`config.mk`:
```
export PLATFORM = ihp-sg13g2
export DESIGN_NAME = cfg_readback_tx
export DESIGN_NICKNAME = d
export VERILOG_FILES = /design/src/rtl/gpf_pkg.sv /design/src/rtl/spi_clkdiv.sv /design/src/rtl/cfg_readback_tx.sv
export SDC_FILE = /design/constraint.sdc
export NUM_CORES = 1
export LEC_CHECK = 0
export BUFFER_PORTS_ARGS = -buffer_cell sg13g2_buf_2
export CAP_MARGIN = 20
export CORE_MARGIN = 30
export CORE_UTILIZATION = 40
export DETAILED_ROUTE_END_ITERATION = 8
export REMOVE_ABC_BUFFERS = 1
export SYNTH_ARGS = -nofsm -noshare
export SYNTH_HDL_FRONTEND = slang
export SYNTH_HIERARCHICAL = 1
export SYNTH_SLANG_ARGS = --single-unit
```
`constraint.sdc`:
```
create_clock -name Clk_i -period 3 [get_ports Clk_i]
set_input_delay 0.75 -clock Clk_i [delete_from_list [all_inputs] [get_ports Clk_i]]
set_output_delay 0.75 -clock Clk_i [all_outputs]
set_load 0.02 [all_outputs]
```
`src/rtl/gpf_pkg.sv`:
```
// Shared types and helpers for the config readback transmitter.
package gpf_pkg;

    localparam int unsigned CFG_W_DEFAULT = 32;
    // Widest word odd_parity() accepts; narrower words are zero-extended.
    localparam int unsigned PARITY_MAX_W  = 256;

    typedef enum logic [1:0] {
        IDLE  = 2'd0,
        LEAD  = 2'd1,
        SHIFT = 2'd2,
        TRAIL = 2'd3
    } tx_state_e;

    // Bit that makes the XOR over word plus this bit equal to 1.
    function automatic logic odd_parity(input logic [PARITY_MAX_W-1:0] word);
        return ~(^word);
    endfunction

endpackage

```
`src/rtl/spi_clkdiv.sv`:
```
// Half-period tick generator for the serial clock; cleared whenever disabled.
module spi_clkdiv #(
    parameter int unsigned DIV = 4
) (
    input  logic Clk_i,
    input  logic Rst_ni,
    input  logic En_i,
    output logic Half_tick_c
);

    localparam int unsigned CW = $clog2(DIV + 1);

    logic [CW-1:0] cnt_q;

    assign Half_tick_c = En_i && (cnt_q == CW'(DIV - 1));

    // Count DIV cycles per half period while enabled.
    always_ff @(posedge Clk_i or negedge Rst_ni) begin
        if (!Rst_ni) begin
            cnt_q <= '0;
        end else if (!En_i || Half_tick_c) begin
            cnt_q <= '0;
        end else begin
            cnt_q <= cnt_q + CW'(1);
        end
    end

endmodule

```
`src/rtl/cfg_readback_tx.sv`:
```
// Config word readback serializer (SPI mode 0, MSB first, Sck_o derived from Clk_i).
// Optional build macro GPF_TX_PARITY_EN appends an odd-parity bit after the LSB.
module cfg_readback_tx
    import gpf_pkg::*;
#(
    parameter int unsigned CFG_W = CFG_W_DEFAULT,
    parameter int unsigned DIV   = 4
) (
    input  logic             Clk_i,
    input  logic             Rst_ni,
    input  logic             Start_i,
    input  logic             Abort_i,
    input  logic [CFG_W-1:0] Data_i,
    output logic             Busy_o,
    output logic             Done_o,
    output logic             Cs_no,
    output logic             Sck_o,
    output logic             Sdo_o
);

`ifdef GPF_TX_PARITY_EN
    localparam int unsigned NB = CFG_W + 1;
`else
    localparam int unsigned NB = CFG_W;
`endif
    localparam int unsigned BCW = $clog2(NB + 1);

    tx_state_e         state_q, state_d;
    logic [NB-1:0]     shreg_q, shreg_d;
    logic [BCW-1:0]    bit_cnt_q, bit_cnt_d;
    logic              sck_q, sck_d;
    logic              sdo_q, sdo_d;
    logic              cs_n_q, cs_n_d;
    logic              busy_q, busy_d;
    logic              done_q, done_d;
    logic [NB-1:0]     frame_c;
    logic              half_tick_c;
    logic              div_en_c;

    // Frame as shifted out: the word, plus its parity bit when enabled.
`ifdef GPF_TX_PARITY_EN
    assign frame_c = {Data_i, odd_parity(PARITY_MAX_W'(Data_i))};
`else
    assign frame_c = Data_i;
`endif

    assign div_en_c = (state_q != IDLE);

    spi_clkdiv #(
        .DIV (DIV)
    ) u_clkdiv (
        .Clk_i       (Clk_i),
        .Rst_ni      (Rst_ni),
        .En_i        (div_en_c),
        .Half_tick_c (half_tick_c)
    );

    // Next-state and next-output logic; abort overrides everything outside IDLE.
    always_comb begin
        state_d   = state_q;
        shreg_d   = shreg_q;
        bit_cnt_d = bit_cnt_q;
        sck_d     = sck_q;
        sdo_d     = sdo_q;
        cs_n_d    = cs_n_q;
        busy_d    = busy_q;
        done_d    = 1'b0;

        case (state_q)
            IDLE: begin
                if (Start_i && !Abort_i) begin
                    state_d   = LEAD;
                    shreg_d   = frame_c;
                    sdo_d     = frame_c[NB-1];
                    cs_n_d    = 1'b0;
                    busy_d    = 1'b1;
                    bit_cnt_d = '0;
                end
            end
            LEAD: begin
                if (half_tick_c) begin
                    state_d   = SHIFT;
                    sck_d     = 1'b1;
                    bit_cnt_d = BCW'(1);
                end
            end
            SHIFT: begin
                // The last bit keeps its low half here before the TRAIL guard.
                if (half_tick_c) begin
                    if (sck_q) begin
                        sck_d = 1'b0;
                        if (bit_cnt_q != BCW'(NB)) begin
                            shreg_d = shreg_q << 1;
                            sdo_d   = shreg_d[NB-1];
                        end
                    end else if (bit_cnt_q == BCW'(NB)) begin
                        state_d = TRAIL;
                    end else begin
                        sck_d     = 1'b1;
                        bit_cnt_d = bit_cnt_q + BCW'(1);
                    end
                end
            end
            TRAIL: begin
                if (half_tick_c) begin
                    state_d   = IDLE;
                    cs_n_d    = 1'b1;
                    sdo_d     = 1'b0;
                    busy_d    = 1'b0;
                    done_d    = 1'b1;
                    bit_cnt_d = '0;
                end
            end
            default: begin
                state_d = IDLE;
            end
        endcase

        if (Abort_i && (state_q != IDLE)) begin
            state_d   = IDLE;
            cs_n_d    = 1'b1;
            sck_d     = 1'b0;
            sdo_d     = 1'b0;
            busy_d    = 1'b0;
            done_d    = 1'b0;
            bit_cnt_d = '0;
        end
    end

    // State and output registers.
    always_ff @(posedge Clk_i or negedge Rst_ni) begin
        if (!Rst_ni) begin
            state_q   <= IDLE;
            shreg_q   <= '0;
            bit_cnt_q <= '0;
            sck_q     <= 1'b0;
            sdo_q     <= 1'b0;
            cs_n_q    <= 1'b1;
            busy_q    <= 1'b0;
            done_q    <= 1'b0;
        end else begin
            state_q   <= state_d;
            shreg_q   <= shreg_d;
            bit_cnt_q <= bit_cnt_d;
            sck_q     <= sck_d;
            sdo_q     <= sdo_d;
            cs_n_q    <= cs_n_d;
            busy_q    <= busy_d;
            done_q    <= done_d;
        end
    end

    assign Busy_o = busy_q;
    assign Done_o = done_q;
    assign Cs_no  = cs_n_q;
    assign Sck_o  = sck_q;
    assign Sdo_o  = sdo_q;

endmodule

```
==> metrics.json, run 1 <==
{
  "outcome": {"value": "finished, final reports clean"},
  "fillers": {"value": 646},
  "metal2_length": {"value": 3.83, "unit": "mm"},
  "clock_power_share": {"value": 12.7, "unit": "%"},
  "cts_num_sinks": {"value": 47},
  "wirelength": {"value": 7.25, "unit": "mm"},
  "timing.max_cap.violations": {"value": 0},
  "die_w": {"value": 166, "unit": "um"},
  "finalSetupViolCount": {"value": 0},
  "yosysTopAreaCell": {"value": "dfrbpq_1"},
  "global_route.overflow_total": {"value": 0},
  "clockBufferDepth": {"value": 2},
  "dpl-instance-area": {"value": 4740, "unit": "um^2"},
  "portBuffers": {"value": 40},
  "netlist-cell-type-count": {"value": 29},
  "routedWlPerCell": {"value": 27.2, "unit": "um"},
  "synthMostInstantiatedCell": {"value": "mux2_1"},
  "multi_input_comb_area": {"value": 1880, "unit": "um^2"},
  "final_period_minus_worst_setup_slack": {"value": 1870, "unit": "ps"},
  "tritoncts_clock_tree": {"value": "built"},
  "path_cells": {"value": "nor4_2 > nand3b_1 > a22oi_1 > buf_1 > buf_1 > mux2_1"},
  "crit_top_cell": {"value": "buf_1"},
  "leakage": {"value": 389, "unit": "nW"},
  "worst_setup_path_start_kind": {"value": "flop"},
  "timing.final.hold_violations": {"value": 0},
  "relSlewSlack": {"value": 83.7, "unit": "%"},
  "detail_route.iter0.violations": {"value": 75},
  "share_seq_of_total_power": {"value": 68.2, "unit": "%"},
  "fmaxAchievable": {"value": 536, "unit": "MHz"},
  "nets": {"value": 304},
  "ys_top_cells_by_count": {"value": "60 x mux2_1, 47 x dfrbpq_1, 18 x o21ai_1"},
  "ys.warnings.count": {"value": 4},
  "groute.usage.overall": {"value": 3.70, "unit": "%"},
  "fp.dieArea": {"value": 27500, "unit": "um^2"},
  "final-max-slew-violation-count": {"value": 0},
  "fp-row-count": {"value": 27},
  "grt_start_max_net_pins": {"value": 9},
  "critical_path.endpoint_type": {"value": "flop"},
  "crit_required": {"value": 3110, "unit": "ps"},
  "pwr-share-comb": {"value": 19.2, "unit": "%"},
  "synth_seq_area_share": {"value": 51.4, "unit": "%"},
  "fin_skew": {"value": 4.03, "unit": "ps"},
  "drcViolationCount": {"value": 0},
  "grt_setup_unrepaired": {"value": "no"},
  "crit_fanout": {"value": 8},
  "yosys.area.top_type_share": {"value": 51.4, "unit": "%"},
  "ys_top_cells_by_area": {"value": "dfrbpq_1 51%, mux2_1 24%, o21ai_1 3.6%"},
  "total_switching_power": {"value": 0.370, "unit": "mW"},
  "dr_wl_metal4": {"value": 57, "unit": "um"},
  "area_delta_synth_final": {"value": 8.88, "unit": "%"},
  "worst_setup_hold_path_clk_slew": {"value": 50, "unit": "ps"},
  "layout.cell_area.non_filler": {"value": 4870, "unit": "um^2"},
  "first_global_vias": {"value": 1789},
  "grt_antenna_before_repair": {"value": 0},
  "cts_buffers": {"value": 9},
  "min_path_type": {"value": "reg -> reg"},
  "cts.root.buffer_cell": {"value": "buf_4"},
  "drive_above_1_share": {"value": 20.2, "unit": "%"},
  "ioPinCount": {"value": 41},
  "period_share": {"value": 62.2, "unit": "%"},
  "cts-hold-fix-buffers": {"value": 0},
  "critPathMaxStageDelay": {"value": 410, "unit": "ps"},
  "post_drt_via_cell_ratio": {"value": 6.09},
  "floorplan.die.height": {"value": 166, "unit": "um"},
  "clock_tree.htree_level_count": {"value": 3},
  "wire_length_of_the_first_global_routing_pass": {"value": 11.5, "unit": "mm"},
  "crit_arrival": {"value": 1980, "unit": "ps"},
  "fraction_of_power_spent_switching_nets": {"value": 19.5, "unit": "%"},
  "ant_nets": {"value": 0},
  "tap-cell-count": {"value": 0},
  "top_layer_used": {"value": "Metal4"},
  "sequential_cell_area": {"value": 2300, "unit": "um^2"},
  "critPathKind": {"value": "reg -> reg"},
  "average_cell_area_after_synthesis": {"value": 21.4, "unit": "um^2"},
  "dr.pass1.iters": {"value": 4},
  "globalplace.congestion": {"value": 0.505},
  "detailroute.wirelength.metal3": {"value": 3.36, "unit": "mm"},
  "worst_slew_pin_slew": {"value": 410, "unit": "ps"},
  "placed_cells_incl_taps": {"value": 257},
  "via_count": {"value": 1625},
  "worst_ir_drop_vdd": {"value": 2.68, "unit": "mV"},
  "post_layout_nonfiller_instances": {"value": 267},
  "worst_skew_pair_later_pin_latency": {"value": 230, "unit": "ps"},
  "initial_core_util": {"value": 41.7, "unit": "%"},
  "cts_repair_resize_count": {"value": 0},
  "main_synth_ff_type": {"value": "dfrbpq_1"},
  "post_synth_inst_count": {"value": 209},
  "ys_seq_elements": {"value": 47},
  "floorplan.core_area": {"value": 10700, "unit": "um^2"},
  "antenna-diode-count": {"value": 0},
  "pwr_density_cell": {"value": 388, "unit": "nW/um^2"},
  "totalNegativeSetupSlack": {"value": 0, "unit": "ps"},
  "post-dp-hpwl": {"value": 5.71, "unit": "mm"},
  "setup_bufs_post_cts": {"value": 0},
  "critPathSlowestCell": {"value": "a22oi_1"},
  "fanout_violations": {"value": 0},
  "post_synth_instance_area": {"value": 4480, "unit": "um^2"},
  "cell_internal_pwr": {"value": 1.52, "unit": "mW"}
}
[through the flow]
stage / hold slack [ps] / worst slack [ps] / util [%] / total power [mW]
3_5_place_dp: 276 / 888 / 44.2 / 1.67
2_1_floorplan: 262 / 560 / - / 1.56
3_3_place_gp: 273 / 928 / 44.2 / 1.66
5_1_grt: 300 / 1030 / 45.4 / 1.98
4_1_cts: 288 / 1130 / 45.4 / 1.91
6_report: 288 / 1130 / 45.4 / 1.89
[flip-flops by register name, indices dropped and copies added, names as in the netlist]
signal and count:
Done_o 1, u_clkdiv/cnt_q 3, shreg_q 31, Sdo_o 1
Busy_o 1, Sck_o 1, Cs_no 1, state_q 2
bit_cnt_q 6
[placed cells by master (no fill, tap or decap)]
master    instances
a21o_1            1
a21oi_1           8
a22oi_1           5
and2_1            1
and3_1            3
buf_1            21
buf_2            40
buf_4             9
dfrbpq_1         47
inv_1             8
mux2_1           60
mux2_2            1
nand2_1           8
nand2_2           1
nand2b_1          9
nand3_1           2
nand3b_1          2
nor2_1           10
nor2_2            1
nor2b_1           3
nor3_1            2
nor3_2            1
nor4_2            1
o21ai_1          18
or2_1             2
or4_1             1
xnor2_1           2
[cells by family after synthesis]
group	count (synthesis)	synth area share [%]
and+or+nand+nor	47	9.85
buffers and inverters	20	6.53
muxes	61	24.8
xor gates and xnor gates	2	0.649
AOI/OAI and AO/OA	32	6.77
DFF	47	51.4
[layout make-up]
| class | instances | area share, % |
|---|---|---|
| multi-input combinational | 142 | 38.6 |
| timing repair buffer | 61 | 10.6 |
| inverter | 7 | 0.782 |
| clock inverter | 1 | 0.112 |
| sequential | 47 | 47.2 |
| clock buffer | 9 | 2.68 |
[worst max-delay path: cells and delay by family, from the launching register on]
family	cells	cell delay [ps]
DFF	1	230
and+or+nand+nor	2	390
AOI/OAI and AO/OA	1	410
buffers and inverters	2	500
muxes	1	210
[metal layers]
| metal | up-vias | track usage (%) |
|---|---|---|
| Metal1 | 888 | - |
| Metal2 | 730 | 9.10 |
| Metal3 | 7 | 6.03 |
| Metal4 | 0 | 0 |
| Metal5 | - | 0 |
[power by group through the flow]
stage               clock network, mW  registers, mW  logic [mW]
floorplan                           0           1.29       0.267
global placement                    0           1.30       0.360
detailed placement                  0           1.30       0.369
CTS                             0.250           1.29       0.369
global route                    0.270           1.31       0.401
finish                          0.239           1.29       0.363
[path summary, 6_finish.rpt]
check | start | slack, ps | cells past startpoint | endpoint
min reg2reg | u_clkdiv/cnt_q[0] | 290 | 1 | u_clkdiv/cnt_q[0]
max | bit_cnt_q[0] | 1130 | 6 | shreg_q[6]
max reg2reg | bit_cnt_q[0] | 1130 | 6 | shreg_q[6]
min in group asynchronous | Rst_ni | 770 | 1 | shreg_q[6]
min | u_clkdiv/cnt_q[0] | 290 | 1 | u_clkdiv/cnt_q[0]
max in group asynchronous | Rst_ni | 1690 | 3 | shreg_q[29]
(Power assumes the default switching activity.)
==> inputs of run 2 (changes only) <==
Clock period 3 ns to 1.5 ns, I/O delays scaled along.
==> run 2 against run 1 <==
Design area grew 2.5%. Routed wire length grew 5.8%. Combinational power grew 110%. Fmax grew 36%. Critical path depth grew 4. Core utilization grew 1.1 points. First-iteration DRC count shrank 37%. Non-clock buffer count grew 7. Global-route usage grew 0.12 points.
==> metrics.json, run 2 (same netlist as run 1, synthesis figures left out) <==
{
  "global_route.overflow_total": {"value": 0, "change": "unchanged"},
  "layout.cell_area.non_filler": {"value": 4990, "unit": "um^2", "change": "+2.5%"},
  "crit_fanout": {"value": 8, "change": "unchanged"},
  "hold_path_stages": {"value": 1, "change": "unchanged"},
  "clock_tree.htree_level_count": {"value": 3, "change": "unchanged"},
  "fillers": {"value": 654, "change": "+1.2%"},
  "worst_ir_drop_vdd": {"value": 10.8, "unit": "mV", "change": "+300%"},
  "totalNegativeSetupSlack": {"value": 0, "unit": "ps", "change": "unchanged"},
  "leakage": {"value": 383, "unit": "nW", "change": "-1.6%"},
  "die_w": {"value": 166, "unit": "um", "change": "unchanged"},
  "crit_required": {"value": 1600, "unit": "ps", "change": "-1510 ps"},
  "first_global_vias": {"value": 1799, "change": "+0.56%"},
  "fanout_violations": {"value": 0, "change": "unchanged"},
  "critical_path.reg2reg.endpoint": {"value": "bit_cnt_q[5]"},
  "metal2_length": {"value": 4.12, "unit": "mm", "change": "+7.6%"},
  "grt_start_max_net_pins": {"value": 9, "change": "unchanged"},
  "ioPinCount": {"value": 41, "change": "unchanged"},
  "most-common-layout-cells": {"value": "60 x mux2_1, 47 x dfrbpq_1, 45 x buf_2"},
  "nets": {"value": 311, "change": "+2.3%"},
  "critPathMaxStageDelay": {"value": 230, "unit": "ps", "change": "-180 ps"},
  "period_share": {"value": 91.6, "unit": "%", "change": "+29 points"},
  "critPathBufInv": {"value": 4, "change": "+2"},
  "placed_cells_incl_taps": {"value": 263, "change": "+2.3%"},
  "fp-row-count": {"value": 27, "change": "unchanged"},
  "worst_setup_hold_path_clk_slew": {"value": 50, "unit": "ps", "change": "about the same"},
  "largest_register_ffs": {"value": 31, "change": "unchanged"},
  "finalSetupViolCount": {"value": 0, "change": "unchanged"},
  "path_cells": {"value": "nor2_2 > inv_1 > inv_1 > nor3_2 > buf_2 > o21ai_1 > and3_1 > buf_1 > o21ai_1 > o21ai_1"},
  "critical-path-top-delay-family": {"value": "simple AND/OR/NAND/NOR gates"},
  "cts_buffers": {"value": 9, "change": "unchanged"},
  "layout_commonest_cell": {"value": "mux2_1"},
  "detail_route.iter0.violations": {"value": 47, "change": "-37%"},
  "tap-cell-count": {"value": 0, "change": "unchanged"},
  "cts_num_sinks": {"value": 47, "change": "unchanged"},
  "worst_slew_pin_slew": {"value": 227, "unit": "ps", "change": "-183 ps"},
  "cts.root.buffer_cell": {"value": "buf_4"},
  "via_count": {"value": 1648, "change": "+1.4%"},
  "holdPathEnd": {"value": "u_clkdiv/cnt_q[0]"},
  "area_delta_synth_final": {"value": 11.6, "unit": "%"},
  "crit_top_cell": {"value": "o21ai_1"},
  "r2r_setup_slack": {"value": 130, "unit": "ps", "change": "-1010 ps"},
  "post_layout_nonfiller_instances": {"value": 274, "change": "+2.6%"},
  "reg.largest.list": {"value": "shreg_q (31), bit_cnt_q (6), u_clkdiv/cnt_q (3)"},
  "antenna-diode-count": {"value": 0, "change": "unchanged"},
  "groute.usage.overall": {"value": 3.82, "unit": "%", "change": "+0.12 points"},
  "dr_wl_metal4": {"value": 31, "unit": "um", "change": "-46%"},
  "timing.final.hold_violations": {"value": 0, "change": "unchanged"},
  "final-max-slew-violation-count": {"value": 0, "change": "unchanged"},
  "ff2ff_path_depth": {"value": 10, "change": "+4"},
  "initial_core_util": {"value": 41.7, "unit": "%", "change": "unchanged"},
  "timing.max_cap.violations": {"value": 0, "change": "unchanged"},
  "registers.top_by_ff_count": {"value": "shreg_q"},
  "ant_nets": {"value": 0, "change": "unchanged"},
  "post-route-worst-setup-slack": {"value": 126, "unit": "ps", "change": "-1010 ps"},
  "post-dp-hpwl": {"value": 6.04, "unit": "mm", "change": "+5.8%"},
  "fp.dieArea": {"value": 27500, "unit": "um^2", "change": "unchanged"},
  "critical_path.endpoint_type": {"value": "flop"},
  "pwr_density_cell": {"value": 768, "unit": "nW/um^2", "change": "+98%"},
  "critPathSlowestCell": {"value": "and3_1"},
  "dpl-instance-area": {"value": 4830, "unit": "um^2", "change": "+1.9%"},
  "wire_length_of_the_first_global_routing_pass": {"value": 11.8, "unit": "mm", "change": "+2.6%"},
  "globalplace.congestion": {"value": 0.502, "change": "-0.61%"},
  "fin_skew": {"value": 5.62, "unit": "ps", "change": "+1.60 ps"},
  "final_period_minus_worst_setup_slack": {"value": 1370, "unit": "ps", "change": "-492 ps"},
  "post-route-util": {"value": 46.5, "unit": "%", "change": "+1.1 points"},
  "worst_setup_path_start_kind": {"value": "flop"},
  "final_worst_hold_slack": {"value": 293, "unit": "ps", "change": "+5.54 ps"},
  "min_from": {"value": "u_clkdiv/cnt_q[0]"},
  "grt_antenna_before_repair": {"value": 0, "change": "unchanged"},
  "dr.pass1.iters": {"value": 4, "change": "unchanged"},
  "floorplan.die.height": {"value": 166, "unit": "um", "change": "unchanged"},
  "routedWlPerCell": {"value": 28.0, "unit": "um", "change": "+3.1%"},
  "critPathKind": {"value": "reg -> reg"},
  "drcViolationCount": {"value": 0, "change": "unchanged"},
  "worst_skew_pair_later_pin_latency": {"value": 240, "unit": "ps", "change": "about the same"},
  "fmaxAchievable": {"value": 728, "unit": "MHz", "change": "+36%"},
  "drive_above_1_share": {"value": 23.7, "unit": "%", "change": "+3.5 points"},
  "crit_arrival": {"value": 1480, "unit": "ps", "change": "-500 ps"},
  "cts-hold-fix-buffers": {"value": 0, "change": "unchanged"},
  "wirelength": {"value": 7.67, "unit": "mm", "change": "+5.8%"},
  "min_path_type": {"value": "reg -> reg"},
  "detailedPlace.worstSlack": {"value": 80.5, "unit": "ps", "change": "-808 ps"},
  "clockBufferDepth": {"value": 2, "change": "unchanged"},
  "post_drt_via_cell_ratio": {"value": 6.01, "change": "-1.2%"},
  "floorplan.core_area": {"value": 10700, "unit": "um^2", "change": "unchanged"},
  "detailroute.wirelength.metal3": {"value": 3.52, "unit": "mm", "change": "+4.6%"},
  "regToRegStartpoint": {"value": "state_q[1]"},
  "tritoncts_clock_tree": {"value": "built"},
  "post-layout-total-power": {"value": 3.84, "unit": "mW", "change": "+100%"},
  "portBuffers": {"value": 40, "change": "unchanged"},
  "outcome": {"value": "finished, final reports clean"},
  "relSlewSlack": {"value": 91.0, "unit": "%", "change": "+7.3 points"}
}
==> run 2: timing repair <==
item                                    in CTS  in global routing
resized for setup                            0                  2
setup buffers                                0                  1
endpoints found under the setup margin       0                 25
==> run 2: area by class of cell <==
cell class | instances | area (um^2) | area share (%)
timing repair buffer | 68 | 630 | 12.6
inverter | 7 | 38.1 | 0.763
clock inverter | 1 | 5.44 | 0.109
multi-input combinational | 142 | 1890 | 37.8
clock buffer | 9 | 131 | 2.62
sequential | 47 | 2300 | 46.1
==> run 2: where the power goes <==
| part | switching [mW] | internal (mW) | total, mW |
|---|---|---|---|
| sequential | 0.187 | 2.39 | 2.58 |
| clock | 0.269 | 0.222 | 0.491 |
| combinational | 0.306 | 0.458 | 0.764 |
| total | 0.762 | 3.07 | 3.84 |
==> run 2: how the worst max path moves through the flow <==
stage | startpoint | end | slack [ps] | depth (start not counted)
final | state_q[1] | bit_cnt_q[5] | 130 | 10
after global routing | state_q[1] | bit_cnt_q[5] | -1 | 10
after CTS | state_q[1] | shreg_q[22] | 60 | 9
after detailed placement | state_q[1] | shreg_q[22] | 80 | 9
after global placement | bit_cnt_q[1] | shreg_q[22] | 100 | 5
after floorplan | state_q[0] | shreg_q[22] | -940 | 4
==> run 2: metal layers <==
layer   up-vias  part of all wire, %  global-route usage (%)
Metal1      905                    -                       -
Metal2      731                   54                    9.24
Metal3       12                   46                    6.35
Metal4        0                 0.40                       0
Metal5        -                    0                       0
==> inputs of run 3 (changes only) <==
Settings changed: ABC_AREA set to 1.
==> run 3 against run 2 <==
Sequential share of layout area down 0.41 points. Die area rose by 1.2%. Register-to-register slack worse by 20 ps. Core utilization shrank 1.6 points. Flip-flop and latch count is the same.
==> metrics.json, run 3 <==
{
  "via_count": {"value": 2072, "change": "+26%"},
  "cts_num_sinks": {"value": 47, "change": "unchanged"},
  "fmaxAchievable": {"value": 717, "unit": "MHz", "change": "-1.5%"},
  "yosysTopAreaCell": {"value": "dfrbpq_1"},
  "clock_power_share": {"value": 11.8, "unit": "%", "change": "-1.0 points"},
  "post-route-worst-setup-slack": {"value": 106, "unit": "ps", "change": "-20.9 ps"},
  "dr.pass1.iters": {"value": 4, "change": "unchanged"},
  "worst_setup_path_start_kind": {"value": "flop"},
  "ys_top_cells_by_area": {"value": "dfrbpq_1 50%, o21ai_1 13%, nand2_1 12%"},
  "relSlewSlack": {"value": 91.2, "unit": "%", "change": "+0.20 points"},
  "floorplan.core_area": {"value": 11200, "unit": "um^2", "change": "+4.7%"},
  "ys_top_cells_by_count": {"value": "75 x nand2_1, 66 x o21ai_1, 47 x dfrbpq_1"},
  "antenna-diode-count": {"value": 0, "change": "unchanged"},
  "worst_setup_path_endpoint": {"value": "shreg_q[18]"},
  "largest_register_ffs": {"value": 31, "change": "unchanged"},
  "post-layout-total-power": {"value": 4.13, "unit": "mW", "change": "+7.6%"},
  "path_cells": {"value": "nor2_2 > inv_1 > inv_1 > nor3_2 > nand2_1 > o21ai_1 > nand2_2 > buf_2 > buf_1 > o21ai_1"},
  "leakage": {"value": 407, "unit": "nW", "change": "+6.3%"},
  "globalplace.congestion": {"value": 0.498, "change": "-0.84%"},
  "nets": {"value": 408, "change": "+31%"},
  "total_switching_power": {"value": 1.12, "unit": "mW", "change": "+47%"},
  "critical_path.endpoint_type": {"value": "flop"},
  "timing.final.hold_violations": {"value": 0, "change": "unchanged"},
  "first_global_vias": {"value": 2215, "change": "+23%"},
  "detail_route.iter0.violations": {"value": 55, "change": "+17%"},
  "drcViolationCount": {"value": 0, "change": "unchanged"},
  "pwr-share-comb": {"value": 26.7, "unit": "%", "change": "+6.8 points"},
  "reg.largest.list": {"value": "shreg_q (31), bit_cnt_q (6), u_clkdiv/cnt_q (3)"},
  "timing.max_cap.violations": {"value": 0, "change": "unchanged"},
  "outcome": {"value": "finished, final reports clean"},
  "grt_setup_unrepaired": {"value": "no"},
  "tritoncts_clock_tree": {"value": "built"},
  "routedWlPerCell": {"value": 21.5, "unit": "um", "change": "-23%"},
  "clock_tree.htree_level_count": {"value": 3, "change": "unchanged"},
  "registers.top_by_ff_count": {"value": "shreg_q"},
  "worst_ir_drop_vdd": {"value": 9.77, "unit": "mV", "change": "-9.7%"},
  "area_delta_synth_final": {"value": 10.6, "unit": "%"},
  "period_share": {"value": 93.0, "unit": "%", "change": "+1.4 points"},
  "ff2ff_path_depth": {"value": 10, "change": "unchanged"},
  "post-route-util": {"value": 44.9, "unit": "%", "change": "-1.6 points"},
  "most-common-layout-cells": {"value": "75 x nand2_1, 66 x o21ai_1, 46 x dfrbpq_1, 46 x buf_2, 31 x nand2b_1"},
  "post_drt_via_cell_ratio": {"value": 5.58, "change": "-7.1%"},
  "critPathKind": {"value": "reg -> reg"},
  "die_w": {"value": 167, "unit": "um", "change": "+0.59%"},
  "synthMostInstantiatedCell": {"value": "nand2_1"},
  "critPathSlowestCell": {"value": "dfrbpq_2"},
  "crit_fanout": {"value": 8, "change": "unchanged"},
  "main_synth_ff_type": {"value": "dfrbpq_1"},
  "critical_path.reg2reg.endpoint": {"value": "shreg_q[18]"},
  "post-dp-hpwl": {"value": 6.44, "unit": "mm", "change": "+6.7%"},
  "post_synth_inst_count": {"value": 300, "change": "+44%"},
  "initial_core_util": {"value": 40.6, "unit": "%", "change": "-1.1 points"},
  "global_route.overflow_total": {"value": 0, "change": "unchanged"},
  "setup.worst_path.start": {"value": "state_q[1]"},
  "placed_cells_incl_taps": {"value": 361, "change": "+37%"},
  "layout_commonest_cell": {"value": "nand2_1"},
  "wire_length_of_the_first_global_routing_pass": {"value": 12.7, "unit": "mm", "change": "+8.3%"},
  "pwr_density_cell": {"value": 818, "unit": "nW/um^2", "change": "+6.5%"},
  "worst_skew_pair_later_pin_latency": {"value": 230, "unit": "ps", "change": "about the same"},
  "post_layout_nonfiller_instances": {"value": 371, "change": "+35%"},
  "r2r_setup_slack": {"value": 110, "unit": "ps", "change": "-20 ps"},
  "cts_buffers": {"value": 9, "change": "unchanged"},
  "critPathMaxStageDelay": {"value": 220, "unit": "ps", "change": "about the same"},
  "ys_seq_elements": {"value": 47, "change": "unchanged"},
  "wirelength": {"value": 7.96, "unit": "mm", "change": "+3.8%"},
  "netlist-cell-type-count": {"value": 21, "change": "-28%"},
  "regToRegStartpoint": {"value": "state_q[1]"},
  "final-max-slew-violation-count": {"value": 0, "change": "unchanged"},
  "grt_start_max_net_pins": {"value": 9, "change": "unchanged"},
  "fp.dieArea": {"value": 27800, "unit": "um^2", "change": "+1.2%"},
  "ys.warnings.count": {"value": 4, "change": "unchanged"},
  "cell_internal_pwr": {"value": 3.01, "unit": "mW", "change": "-2.2%"},
  "share_seq_of_total_power": {"value": 61.6, "unit": "%", "change": "-5.7 points"},
  "fin_skew": {"value": 3.97, "unit": "ps", "change": "-1.66 ps"},
  "fraction_of_power_spent_switching_nets": {"value": 27.1, "unit": "%", "change": "+7.2 points"},
  "portBuffers": {"value": 40, "change": "unchanged"},
  "clockBufferDepth": {"value": 2, "change": "unchanged"},
  "cts-hold-fix-buffers": {"value": 0, "change": "unchanged"},
  "drive_above_1_share": {"value": 17.0, "unit": "%", "change": "-6.7 points"},
  "worst_setup_hold_path_clk_slew": {"value": 50, "unit": "ps", "change": "about the same"},
  "final_period_minus_worst_setup_slack": {"value": 1390, "unit": "ps", "change": "+20.9 ps"},
  "yosys.area.top_type_share": {"value": 50.5, "unit": "%", "change": "-0.94 points"},
  "crit_arrival": {"value": 1490, "unit": "ps", "change": "about the same"},
  "grt_antenna_before_repair": {"value": 0, "change": "unchanged"},
  "min_path_type": {"value": "reg -> reg"},
  "groute.usage.overall": {"value": 3.96, "unit": "%", "change": "+0.14 points"},
  "fanout_violations": {"value": 0, "change": "unchanged"},
  "worst_slew_pin_slew": {"value": 222, "unit": "ps", "change": "-4.91 ps"},
  "average_cell_area_after_synthesis": {"value": 15.2, "unit": "um^2", "change": "-29%"},
  "post_synth_instance_area": {"value": 4560, "unit": "um^2", "change": "+1.9%"},
  "finalSetupViolCount": {"value": 0, "change": "unchanged"},
  "floorplan.die.height": {"value": 167, "unit": "um", "change": "+0.59%"},
  "crit_required": {"value": 1600, "unit": "ps", "change": "about the same"},
  "synth_seq_area_share": {"value": 50.5, "unit": "%", "change": "-0.94 points"},
  "ioPinCount": {"value": 41, "change": "unchanged"},
  "fp-row-count": {"value": 28, "change": "+3.7%"},
  "ant_nets": {"value": 0, "change": "unchanged"},
  "detailedPlace.worstSlack": {"value": 97.5, "unit": "ps", "change": "+17.0 ps"},
  "totalNegativeSetupSlack": {"value": 0, "unit": "ps", "change": "unchanged"},
  "tap-cell-count": {"value": 0, "change": "unchanged"},
  "cts.root.buffer_cell": {"value": "buf_4"}
}
[run 3: per-stage QoR]
| step | hold WS [ps] | area (um^2) |
|---|---|---|
| after CTS | 289 | 5040 |
| after floorplan | 256 | 4280 |
| after global placement | 277 | 4900 |
| final | 288 | 5040 |
| after detailed placement | 276 | 4900 |
| after global routing | 281 | 5040 |
[run 3: cell families (layout without fill, tap and decap cells)]
family / after synthesis / in the layout / synth area share (%)
simple gates: 154 / 154 / 27.5
flops: 47 / 47 / 50.5
compound gates: 70 / 70 / 13.9
buf+inv: 29 / 100 / 8.04
[run 3: worst min-delay path by stage]
stage                                 start                 to  slack, ps  depth (start not counted)
final                     u_clkdiv/cnt_q[2]  u_clkdiv/cnt_q[2]        290                          1
after floorplan           u_clkdiv/cnt_q[0]  u_clkdiv/cnt_q[0]        260                          1
after detailed placement  u_clkdiv/cnt_q[0]  u_clkdiv/cnt_q[0]        280                          1
after global routing                Abort_i             Done_o        280                          2
after CTS                 u_clkdiv/cnt_q[0]  u_clkdiv/cnt_q[0]        290                          1
after global placement    u_clkdiv/cnt_q[0]  u_clkdiv/cnt_q[0]        280                          1
[run 3: layout make-up]
type                            instances  area [um^2]
Fill cell                             708         6190
Sequential cell                        47         2300
Multi-Input combinational cell        224         1890
Timing Repair Buffer                   75          628
Clock buffer                            9          131
Inverter                               15         83.5
Clock inverter                          1         5.44
[run 3: power groups by stage]
| stage | clock (mW) | sequential [mW] | combinational (mW) |
|---|---|---|---|
| 3_3_place_gp | 0 | 2.56 | 1.09 |
| 3_5_place_dp | 0 | 2.56 | 1.10 |
| 4_1_cts | 0.505 | 2.54 | 1.11 |
| 2_1_floorplan | 0 | 2.54 | 0.733 |
| 6_report | 0.485 | 2.54 | 1.10 |
| 5_1_grt | 0.550 | 2.57 | 1.27 |
[run 3: per-layer routing]
| layer | global-route usage [%] | wire length (um) |
|---|---|---|
| Metal3 | 6.97 | 3730 |
| Metal4 | 0 | 81 |
| Metal5 | 0 | 0 |
| Metal2 | 9.08 | 4150 |
[run 3: worst max-delay path, delay by kind of cell, from the launching register on]
family / cells / cell delay (ps)
buffers and inverters: 4 / 400
flip-flops: 1 / 220
AO/OA/AOI/OAI: 2 / 240
AND/OR/NAND/NOR: 4 / 410
[run 3: what timing repair did]
action                     CTS  global route
setup endpoints to repair    0            19
resized for setup            0             3
setup buffers                0             0
